$ cat config.mk
export PLATFORM = ihp-sg13g2
export DESIGN_NAME = down_counter
export DESIGN_NICKNAME = d
export VERILOG_FILES = /design/src/rtl/down_counter_pkg.sv /design/src/rtl/down_counter_adder.sv /design/src/rtl/down_counter_reg.sv /design/src/rtl/down_counter.sv
export SDC_FILE = /design/constraint.sdc
export NUM_CORES = 1
export LEC_CHECK = 0
export BUFFER_PORTS_ARGS = -buffer_cell sg13g2_buf_2
export CORE_AREA = 17 17 80 83
export DETAILED_ROUTE_END_ITERATION = 12
export DIE_AREA = 0 0 97 100
export PLACE_DENSITY = 0.35
export SETUP_SLACK_MARGIN = 0.5
export SLEW_MARGIN = 40
export SYNTH_ARGS = -nofsm -noshare
export SYNTH_HDL_FRONTEND = slang
export SYNTH_SLANG_ARGS = --single-unit
export TNS_END_PERCENT = 100
$ cat constraint.sdc
create_clock -name clk_i -period 0.8 [get_ports clk_i]
set_input_delay 0 -clock clk_i [delete_from_list [all_inputs] [get_ports clk_i]]
set_output_delay 0 -clock clk_i [all_outputs]
set_load 0.01 [all_outputs]
$ cat src/rtl/down_counter_pkg.sv
// Shared counter header for the down counter.
// Holds the terminal-count state encoding, the FSM state type and the
// saturate-at-zero select macro used by the decrement path.
// No ports: this file only provides definitions that the other files import.

`ifndef DC_SAT_ZERO
// Pick the zero value when the counter is already empty, otherwise the
// decremented value. The count never wraps from 0 to all-ones.
`define DC_SAT_ZERO(isZero, zeroVal, nextVal) ((isZero) ? (zeroVal) : (nextVal))
`endif

package down_counter_pkg;

    localparam logic [1:0] DC_IDLE    = 2'b00;
    localparam logic [1:0] DC_RUN     = 2'b01;
    localparam logic [1:0] DC_EXPIRED = 2'b10;

    // 2'b11 is deliberately left out; the FSM recovers from it to IDLE.
    typedef enum logic [1:0] {
        ST_IDLE    = DC_IDLE,
        ST_RUN     = DC_RUN,
        ST_EXPIRED = DC_EXPIRED
    } dc_state_e;

endpackage

$ cat src/rtl/down_counter_adder.sv
// Plain WIDTH-bit adder. The down counter ties b_i to all-ones so that
// sum_o = a_i - 1 modulo 2^WIDTH; the carry-out is not kept.
// Ports:
//   a_i    first operand
//   b_i    second operand
//   sum_o  a_i + b_i truncated to WIDTH bits

module down_counter_adder #(
    parameter int unsigned WIDTH = 4
) (
    input  logic [WIDTH-1:0] a_i,
    input  logic [WIDTH-1:0] b_i,
    output logic [WIDTH-1:0] sum_o
);

    assign sum_o = a_i + b_i;

endmodule

$ cat src/rtl/down_counter_reg.sv
// Generic register with synchronous active-high reset to a fixed value.
// Used for the count register and the 2-bit FSM state register.
// Ports:
//   clk_i  rising-edge clock
//   rst_i  synchronous reset, active-high
//   d_i    next value
//   q_o    registered value

module down_counter_reg #(
    parameter int unsigned  W         = 1,
    parameter logic [W-1:0] RESET_VAL = '0
) (
    input  logic         clk_i,
    input  logic         rst_i,
    input  logic [W-1:0] d_i,
    output logic [W-1:0] q_o
);

    always_ff @(posedge clk_i) begin
        if (rst_i) begin
            q_o <= RESET_VAL;
        end else begin
            q_o <= d_i;
        end
    end

endmodule

$ cat src/rtl/down_counter.sv
// Loadable, saturating down counter with a terminal-count FSM.
// Loaded with a credit/countdown value, decremented once per consumed event,
// it raises a single expire pulse when a decrement takes it from 1 to 0.
// Ports:
//   clk_i       rising-edge clock
//   rst_i       synchronous reset, active-high
//   load_i      write load_val_i into the count and re-arm the FSM
//   load_val_i  value written by load_i
//   dec_i       decrement request
//   ack_i       clears the EXPIRED state
//   count_o     current count (registered)
//   busy_o      state is RUN
//   expired_o   state is EXPIRED
//   expire_o    one-cycle pulse on the first cycle count reads 0 after 1->0
//   dec_err_o   one-cycle pulse: dec_i arrived with count 0 and no load

module down_counter
    import down_counter_pkg::*;
#(
    parameter int unsigned WIDTH     = 4,
    parameter int unsigned RESET_VAL = 0
) (
    input  logic             clk_i,
    input  logic             rst_i,
    input  logic             load_i,
    input  logic [WIDTH-1:0] load_val_i,
    input  logic             dec_i,
    input  logic             ack_i,
    output logic [WIDTH-1:0] count_o,
    output logic             busy_o,
    output logic             expired_o,
    output logic             expire_o,
    output logic             dec_err_o
);

    localparam logic [WIDTH-1:0] RESET_COUNT = WIDTH'(RESET_VAL);
    localparam logic [1:0]       RESET_STATE = (RESET_VAL != 0) ? DC_RUN : DC_IDLE;

    logic [WIDTH-1:0] count_q;
    logic [WIDTH-1:0] count_d;
    logic [WIDTH-1:0] decSum;
    logic [1:0]       stateRaw;
    dc_state_e        state_q;
    dc_state_e        state_d;
    logic             expire_q;
    logic             expire_d;
    logic             decErr_q;
    logic             decErr_d;
    logic             countZero;

    down_counter_reg #(
        .W         (WIDTH),
        .RESET_VAL (RESET_COUNT)
    ) u_count_reg (
        .clk_i (clk_i),
        .rst_i (rst_i),
        .d_i   (count_d),
        .q_o   (count_q)
    );

    down_counter_reg #(
        .W         (2),
        .RESET_VAL (RESET_STATE)
    ) u_state_reg (
        .clk_i (clk_i),
        .rst_i (rst_i),
        .d_i   (state_d),
        .q_o   (stateRaw)
    );

    down_counter_adder #(
        .WIDTH (WIDTH)
    ) u_dec_adder (
        .a_i   (count_q),
        .b_i   ({WIDTH{1'b1}}),
        .sum_o (decSum)
    );

    assign state_q   = dc_state_e'(stateRaw);
    assign countZero = (count_q == '0);

    // Next-state logic. Priority is load > dec > ack (reset is handled in the
    // registers). A zero-count dec reports dec_err but still lets ack clear
    // EXPIRED in the same cycle. The unused 2'b11 encoding drops to IDLE with
    // an empty count.
    always_comb begin
        count_d  = count_q;
        state_d  = state_q;
        expire_d = 1'b0;
        decErr_d = 1'b0;

        if ((state_q != ST_IDLE) && (state_q != ST_RUN) && (state_q != ST_EXPIRED)) begin
            count_d = '0;
            state_d = ST_IDLE;
        end else if (load_i) begin
            count_d = load_val_i;
            state_d = (load_val_i != '0) ? ST_RUN : ST_IDLE;
        end else if (dec_i) begin
            count_d  = `DC_SAT_ZERO(countZero, {WIDTH{1'b0}}, decSum);
            decErr_d = countZero;
            if (countZero) begin
                if (ack_i && (state_q == ST_EXPIRED)) begin
                    state_d = ST_IDLE;
                end
            end else if (count_q == WIDTH'(1)) begin
                state_d  = ST_EXPIRED;
                expire_d = 1'b1;
            end
        end else if (ack_i && (state_q == ST_EXPIRED)) begin
            state_d = ST_IDLE;
        end
    end

    // Pulse registers; reset suppresses anything pending.
    always_ff @(posedge clk_i) begin
        if (rst_i) begin
            expire_q <= 1'b0;
            decErr_q <= 1'b0;
        end else begin
            expire_q <= expire_d;
            decErr_q <= decErr_d;
        end
    end

    assign count_o   = count_q;
    assign busy_o    = (state_q == ST_RUN);
    assign expired_o = (state_q == ST_EXPIRED);
    assign expire_o  = expire_q;
    assign dec_err_o = decErr_q;

endmodule

==> key figures, run 1 <==
Clock network
  • Worst-case clock buffer depth: 2
  • CTS Buf Count: 3
  • Post-CTS Hold Fix Bufs: 0
  • Worst-path clk slew: 0.05 ns
  • CTS tree: done
  • Clk Latency, worst-skew pair: 0.16 ns
  • Htree depth: 1
  • Root Driver: buf_2
  • Clock Sinks: 8

Logic synthesis
  • Synthesized cell area: 773 um2
  • Register area share after synthesis: 0.507
  • Synth unique cells: 20
  • Cells after synthesis: 50
  • Synth Register Bits: 8
  • Post-Syn Area per Cell: 15.5 um2
  • Yosys synthesis warning count: 1

Setup path
  • Crit start category: register
  • R2R Path End: u_count_reg.q_o[2]
  • Critical Setup Path Class: reg -> reg
  • Peak fanout along the critical path: 4
  • Arrival time worst endpoint: 0.78 ns
  • Slowest CP cell: dfrbpq_2
  • Worst path cell trace: nor2_2 > nand3b_1 > or2_1 > a221oi_1
  • Worst R2R Path Depth: 4
  • Req. time, crit path: 0.82 ns
  • Worst r2r src: u_count_reg.q_o[0]
  • Worst path max stage delay: 0.20 ns
  • Setup slack, reg-to-reg: 0.04 ns
  • Critical Path End Type: register

Status
  • Status: finished clean

Timing
  • Max-fanout violation count: 0
  • Final worst path period share: 0.946
  • Clock skew: 0.00564 ns
  • Endpoints failing hold: 0
  • Max-slew headroom: 0.957
  • RSZ-0062 raised after global routing: yes
  • Min Tclk post-route: 0.757 ns
  • Fmax: 1.32 GHz
  • Final setup viols: 0
  • Fin Setup TNS: 0 ns
  • Slew @ Worst Pin: 0.107 ns
  • Final WS setup: 0.0433 ns
  • Final slew viol count: 0

Power
  • Worst VDD drop: 5.04 mV
  • LEAKAGE: 167 nW
  • Power Dens Cells: 775 nW/um2
  • Final total power: 0.000896 W

Die
  • Initial core utilization: 0.205
  • Die extent in x: 97 um
  • Tapcell Cnt: 0
  • Rows: 16
  • Top-level port count: 17
  • Chip height: 100 um
  • Total core area: 3770 um2
  • Die area: 9700 um2

Placement
  • IO buf count: 16
  • Placed Area: 1010 um2
  • Worst slack, placed: 0.0433 ns
  • Final Wtd Congestion: 0.493
  • Placed cell count: 77
  • DP HPWL: 1430 um

Min path
  • Hold Crit Depth: 3
  • Hold endpoint: u_count_reg.q_o[2]
  • Min-delay src: load_val_i[2]
  • Hold Path Class: in -> reg

Route
  • Via Count: 437
  • Drt drc: 0
  • DR iter-0 viols: 44
  • Drt total wl: 1790 um
  • Avg Vias per Cell: 4.97
  • WL/cell: 20.3 um
  • DR pass1 iterations: 4
  • Antenna-violating nets left: 0

Finish
  • Non-Filler Instances: 88
  • Most frequent cells in the layout: buf_2, buf_1, tiehi, nor2_1, dfrbpq_2
  • Final std cell area, no fill: 1160 um2
  • Fin nets: 98
  • Layout cell share with drive strength beyond 1: 0.375
  • Synth-to-Final Area Change: 49.5%
  • # diodes: 0
  • Commonest non-fill, non-tap cell in the layout: buf_2

Global route
  • Number of global-route vias before repair: 463
  • Initial antenna violation count: 0
  • GRT Overall Usage: 0.0300
  • GR Overflow Total: 0
  • First-pass GRT wire length: 2920 um
  • Largest net degree at the start of global routing: 8

Flow run
  • Number of max-cap violations: 0
-- synthesized netlist by cell type, drive strengths merged --
cell type,n,area share
o21ai,1,0.012
dfrbpq,8,0.51
nor3,2,0.033
or4,1,0.019
nand2b,2,0.023
nor2,7,0.070
a221oi,3,0.056
buf,1,0.0094
nor2b,3,0.035
tiehi,1,0.0094
or2,3,0.038
a21oi,4,0.047
nand3b,1,0.016
nand3,2,0.023
nand2,4,0.038
inv,5,0.035
a22oi,2,0.028
-- per-stage QoR --
stage | hold WS, ns | util
after detailed placement | 0.195 | 0.268
after CTS | 0.0219 | 0.305
after floorplan | 0.113 | -
after global routing | 0.0247 | 0.306
after global placement | 0.199 | 0.268
final | 0.0293 | 0.306
-- cells by family after synthesis --
logic type	count (synthesis)	synth area share
buf+inv	6	0.0446
compound gates	10	0.143
other cells	1	0.00939
flops	8	0.507
simple gates	25	0.296
-- report_power, final --
group / internal [W] / switching (W)
Clock: 0.0000883 / 0.0000943
Combinational: 0.0000730 / 0.0000614
Sequential: 0.000567 / 0.0000113
Total: 0.000728 / 0.000167
-- metal layers --
layer	vias to the layer above	GRT usage	wire length (um)
Metal1	245	-	-
Metal2	184	0.0847	1020
Metal3	8	0.0418	736
Metal4	0	0	27
Metal5	-	0	0
-- sequential cells by signal, summed over array words and instances, names as in the netlist --
signal / flops
expire_o: 1
u_state_reg.q_o: 2
dec_err_o: 1
u_count_reg.q_o: 4
-- worst max-delay path: cells and delay by family, from the launching register on --
family           cells  cell delay (ns)
flip-flops           1             0.20
AND/OR/NAND/NOR      3             0.31
AO/OA/AOI/OAI        1             0.11
-- timing repair --
action,4_1_cts,5_1_grt
resized for setup,6,1
pin swaps,4,2
setup buffers,7,0
endpoints found under the setup margin,16,16
-- worst max-delay path by stage --
stage	startpoint	cells past startpoint	slack, ns	to
floorplan	u_count_reg.q_o[3]	4	0.09	u_state_reg.q_o[0]
global placement	u_count_reg.q_o[2]	4	0.05	u_state_reg.q_o[1]
detailed placement	u_count_reg.q_o[0]	4	0.04	u_count_reg.q_o[2]
CTS	u_count_reg.q_o[1]	4	0.05	u_count_reg.q_o[2]
global route	u_count_reg.q_o[2]	4	0.001	u_state_reg.q_o[1]
finish	u_count_reg.q_o[0]	4	0.04	u_count_reg.q_o[2]
-- layout make-up --
cell class                      instances  area [um2]
Sequential cell                         8         403
Multi-Input combinational cell         35         347
Timing Repair Buffer                   28         287
Clock buffer                            4        34.5
Fill cell                             270        2620
Inverter                                5        27.2
Tie cell                                8        58.1
(Power assumes the default switching activity.)
==> inputs of run 2 (changes only) <==
--- a/config.mk
+++ b/config.mk
@@ -6,10 +6,12 @@
 export NUM_CORES = 1
 export LEC_CHECK = 0
 export BUFFER_PORTS_ARGS = -buffer_cell sg13g2_buf_2
+export CELL_PAD_IN_SITES_DETAIL_PLACEMENT = 1
+export CELL_PAD_IN_SITES_GLOBAL_PLACEMENT = 1
 export CORE_AREA = 17 17 80 83
 export DETAILED_ROUTE_END_ITERATION = 12
 export DIE_AREA = 0 0 97 100
-export PLACE_DENSITY = 0.35
+export PLACE_DENSITY = 0.44
 export SETUP_SLACK_MARGIN = 0.5
 export SLEW_MARGIN = 40
 export SYNTH_ARGS = -nofsm -noshare
==> run 2 against run 1 <==
The flow now finishes with violations (negative setup slack); combinational power is 16% higher; clock skew shrank 0.0022 ns; final area rose by 6.6%; sequential cell count unchanged; register-to-register slack lost 0.06 ns; fmax decreased by 6.8%; non-clock buffer count is 9 higher; clock power is 5% higher; total power is 3.4% higher; die area unchanged; via count grew 9.2%; global-route usage rose by 0.33 points; largest cell class unchanged.
==> key figures, run 2 (synthesized netlist as in run 1, its figures left out) <==
Placement
  • DP HPWL: 1480 um
  • Final Wtd Congestion: 0.491
  • Worst slack, placed: 0.0340 ns
  • IO buf count: 16

Timing
  • Max-fanout violation count: 0
  • Slew @ Worst Pin: 0.119 ns
  • Min Tclk post-route: 0.812 ns
  • Fin Setup TNS: -0.0119 ns
  • Final WS setup: -0.0119 ns
  • Clock skew: 0.00343 ns
  • Final setup viols: 1
  • Final slew viol count: 0
  • Fmax: 1.23 GHz
  • Final worst path period share: 1.01
  • Endpoints failing hold: 0
  • Max-slew headroom: 0.953
  • RSZ-0062 raised after global routing: yes

Finish
  • Largest register FFs: 4
  • Largest regs: u_count_reg.q_o x4, u_state_reg.q_o x2
  • Commonest non-fill, non-tap cell in the layout: buf_2
  • # diodes: 0
  • Most frequent cells in the layout: buf_2, buf_1, tiehi, nor2_1, dfrbpq_2
  • Fin nets: 107
  • FILL cells: 298
  • Layout cell share with drive strength beyond 1: 0.371
  • Synth-to-Final Area Change: 59.4%
  • Fin util: 0.326
  • Top reg by flops: u_count_reg.q_o

Setup path
  • Worst Setup EP: u_count_reg.q_o[2]
  • Peak fanout along the critical path: 4
  • Worst r2r src: u_count_reg.q_o[2]
  • Arrival time worst endpoint: 0.84 ns
  • Crit start category: register
  • Critical Setup Path Class: reg -> reg
  • Critical Path End Type: register
  • R2R Path End: u_count_reg.q_o[2]
  • Setup slack, reg-to-reg: -0.01 ns
  • CP Launch Point: u_count_reg.q_o[2]
  • Worst R2R Path Depth: 4
  • Req. time, crit path: 0.82 ns

Power
  • LEAKAGE: 154 nW
  • Power Dens Cells: 751 nW/um2
  • Final total power: 0.000926 W
  • Worst VDD drop: 4.22 mV

Route
  • Drt total wl: 2120 um
  • WL/cell: 21.8 um
  • DR pass1 iterations: 4
  • Drt drc: 0
  • Antenna-violating nets left: 0
  • Via Count: 477
  • DR iter-0 viols: 38
  • Avg Vias per Cell: 4.92

Clock network
  • Root Driver: buf_2
  • Worst-case clock buffer depth: 2
  • Post-CTS Hold Fix Bufs: 0
  • Clock Sinks: 8
  • CTS Buf Count: 3
  • CTS tree: done
  • Clk Latency, worst-skew pair: 0.16 ns
  • Htree depth: 1
  • Worst-path clk slew: 0.06 ns

Global route
  • Initial antenna violation count: 0
  • Number of global-route vias before repair: 512
  • First-pass GRT wire length: 3260 um
  • GR Overflow Total: 0
  • GRT Overall Usage: 0.0333
  • Largest net degree at the start of global routing: 7

Die
  • Die extent in x: 97 um
  • Rows: 16
  • Chip height: 100 um
  • Initial core utilization: 0.205
  • Tapcell Cnt: 0
  • Total core area: 3770 um2
  • Die area: 9700 um2
  • Top-level port count: 17

Status
  • Failing checks: negative setup slack
  • Status: finished, violations left

Min path
  • Hold Path Class: in -> reg

Flow run
  • Number of max-cap violations: 0
==> run 2: cell types whose count changed in the layout (fill, tap and decap cells not counted), sizes merged <==
cell,before,now
buf,32,41
==> run 2: per-layer routing <==
layer | part of all wire | vias to the layer above | global-route usage | routed length, um
Metal1 | - | 261 | - | -
Metal2 | 0.57 | 210 | 0.0980 | 1200
Metal5 | 0 | - | 0 | 0
Metal4 | 0.033 | 0 | 0 | 69
Metal3 | 0.40 | 6 | 0.0437 | 842
==> run 2: cell type report <==
| cell class | instances | area (um2) | area share |
|---|---|---|---|
| Tie cell | 8 | 58.1 | 0.0471 |
| Inverter | 5 | 27.2 | 0.0221 |
| Sequential cell | 8 | 403 | 0.327 |
| Clock buffer | 4 | 34.5 | 0.0280 |
| Timing Repair Buffer | 37 | 356 | 0.289 |
| Multi-Input combinational cell | 35 | 354 | 0.287 |
==> run 2: repair_timing <==
item | CTS | global route
resized for setup | 6 | 3
pin swaps | 6 | 5
setup endpoints to repair | 16 | 16
setup buffers | 11 | 5
==> run 2: how the worst min path moves through the flow <==
stage                        from                 end  slack (ns)  cells after the start
floorplan                   dec_i           dec_err_o        0.11                      2
global route        load_val_i[2]  u_count_reg.q_o[2]        0.03                      3
detailed placement  load_val_i[2]  u_count_reg.q_o[2]        0.20                      3
finish              load_val_i[2]  u_count_reg.q_o[2]        0.03                      3
CTS                 load_val_i[2]  u_count_reg.q_o[2]        0.02                      3
global placement    load_val_i[2]  u_count_reg.q_o[2]        0.20                      3
==> run 2: worst max-delay path, stage by stage (launching register included) <==
cell,delay (ns)
dfrbpq_2,0.21
buf_8,0.08
nand3b_1,0.12
or2_1,0.13
a221oi_1,0.14
==> run 2: power by group <==
| group | internal [W] | switching (W) |
|---|---|---|
| registers | 0.000567 | 0.0000115 |
| clock network | 0.0000885 | 0.000103 |
| logic | 0.0000848 | 0.0000710 |
| total | 0.000740 | 0.000186 |
==> run 2: per-stage QoR <==
step	hold slack, ns	std cells	cell area [um2]
final	0.0252	97	1230
after global routing	0.0327	97	1230
after global placement	0.202	77	1010
after detailed placement	0.196	77	1010
after floorplan	0.113	57	836
after CTS	0.0176	92	1170
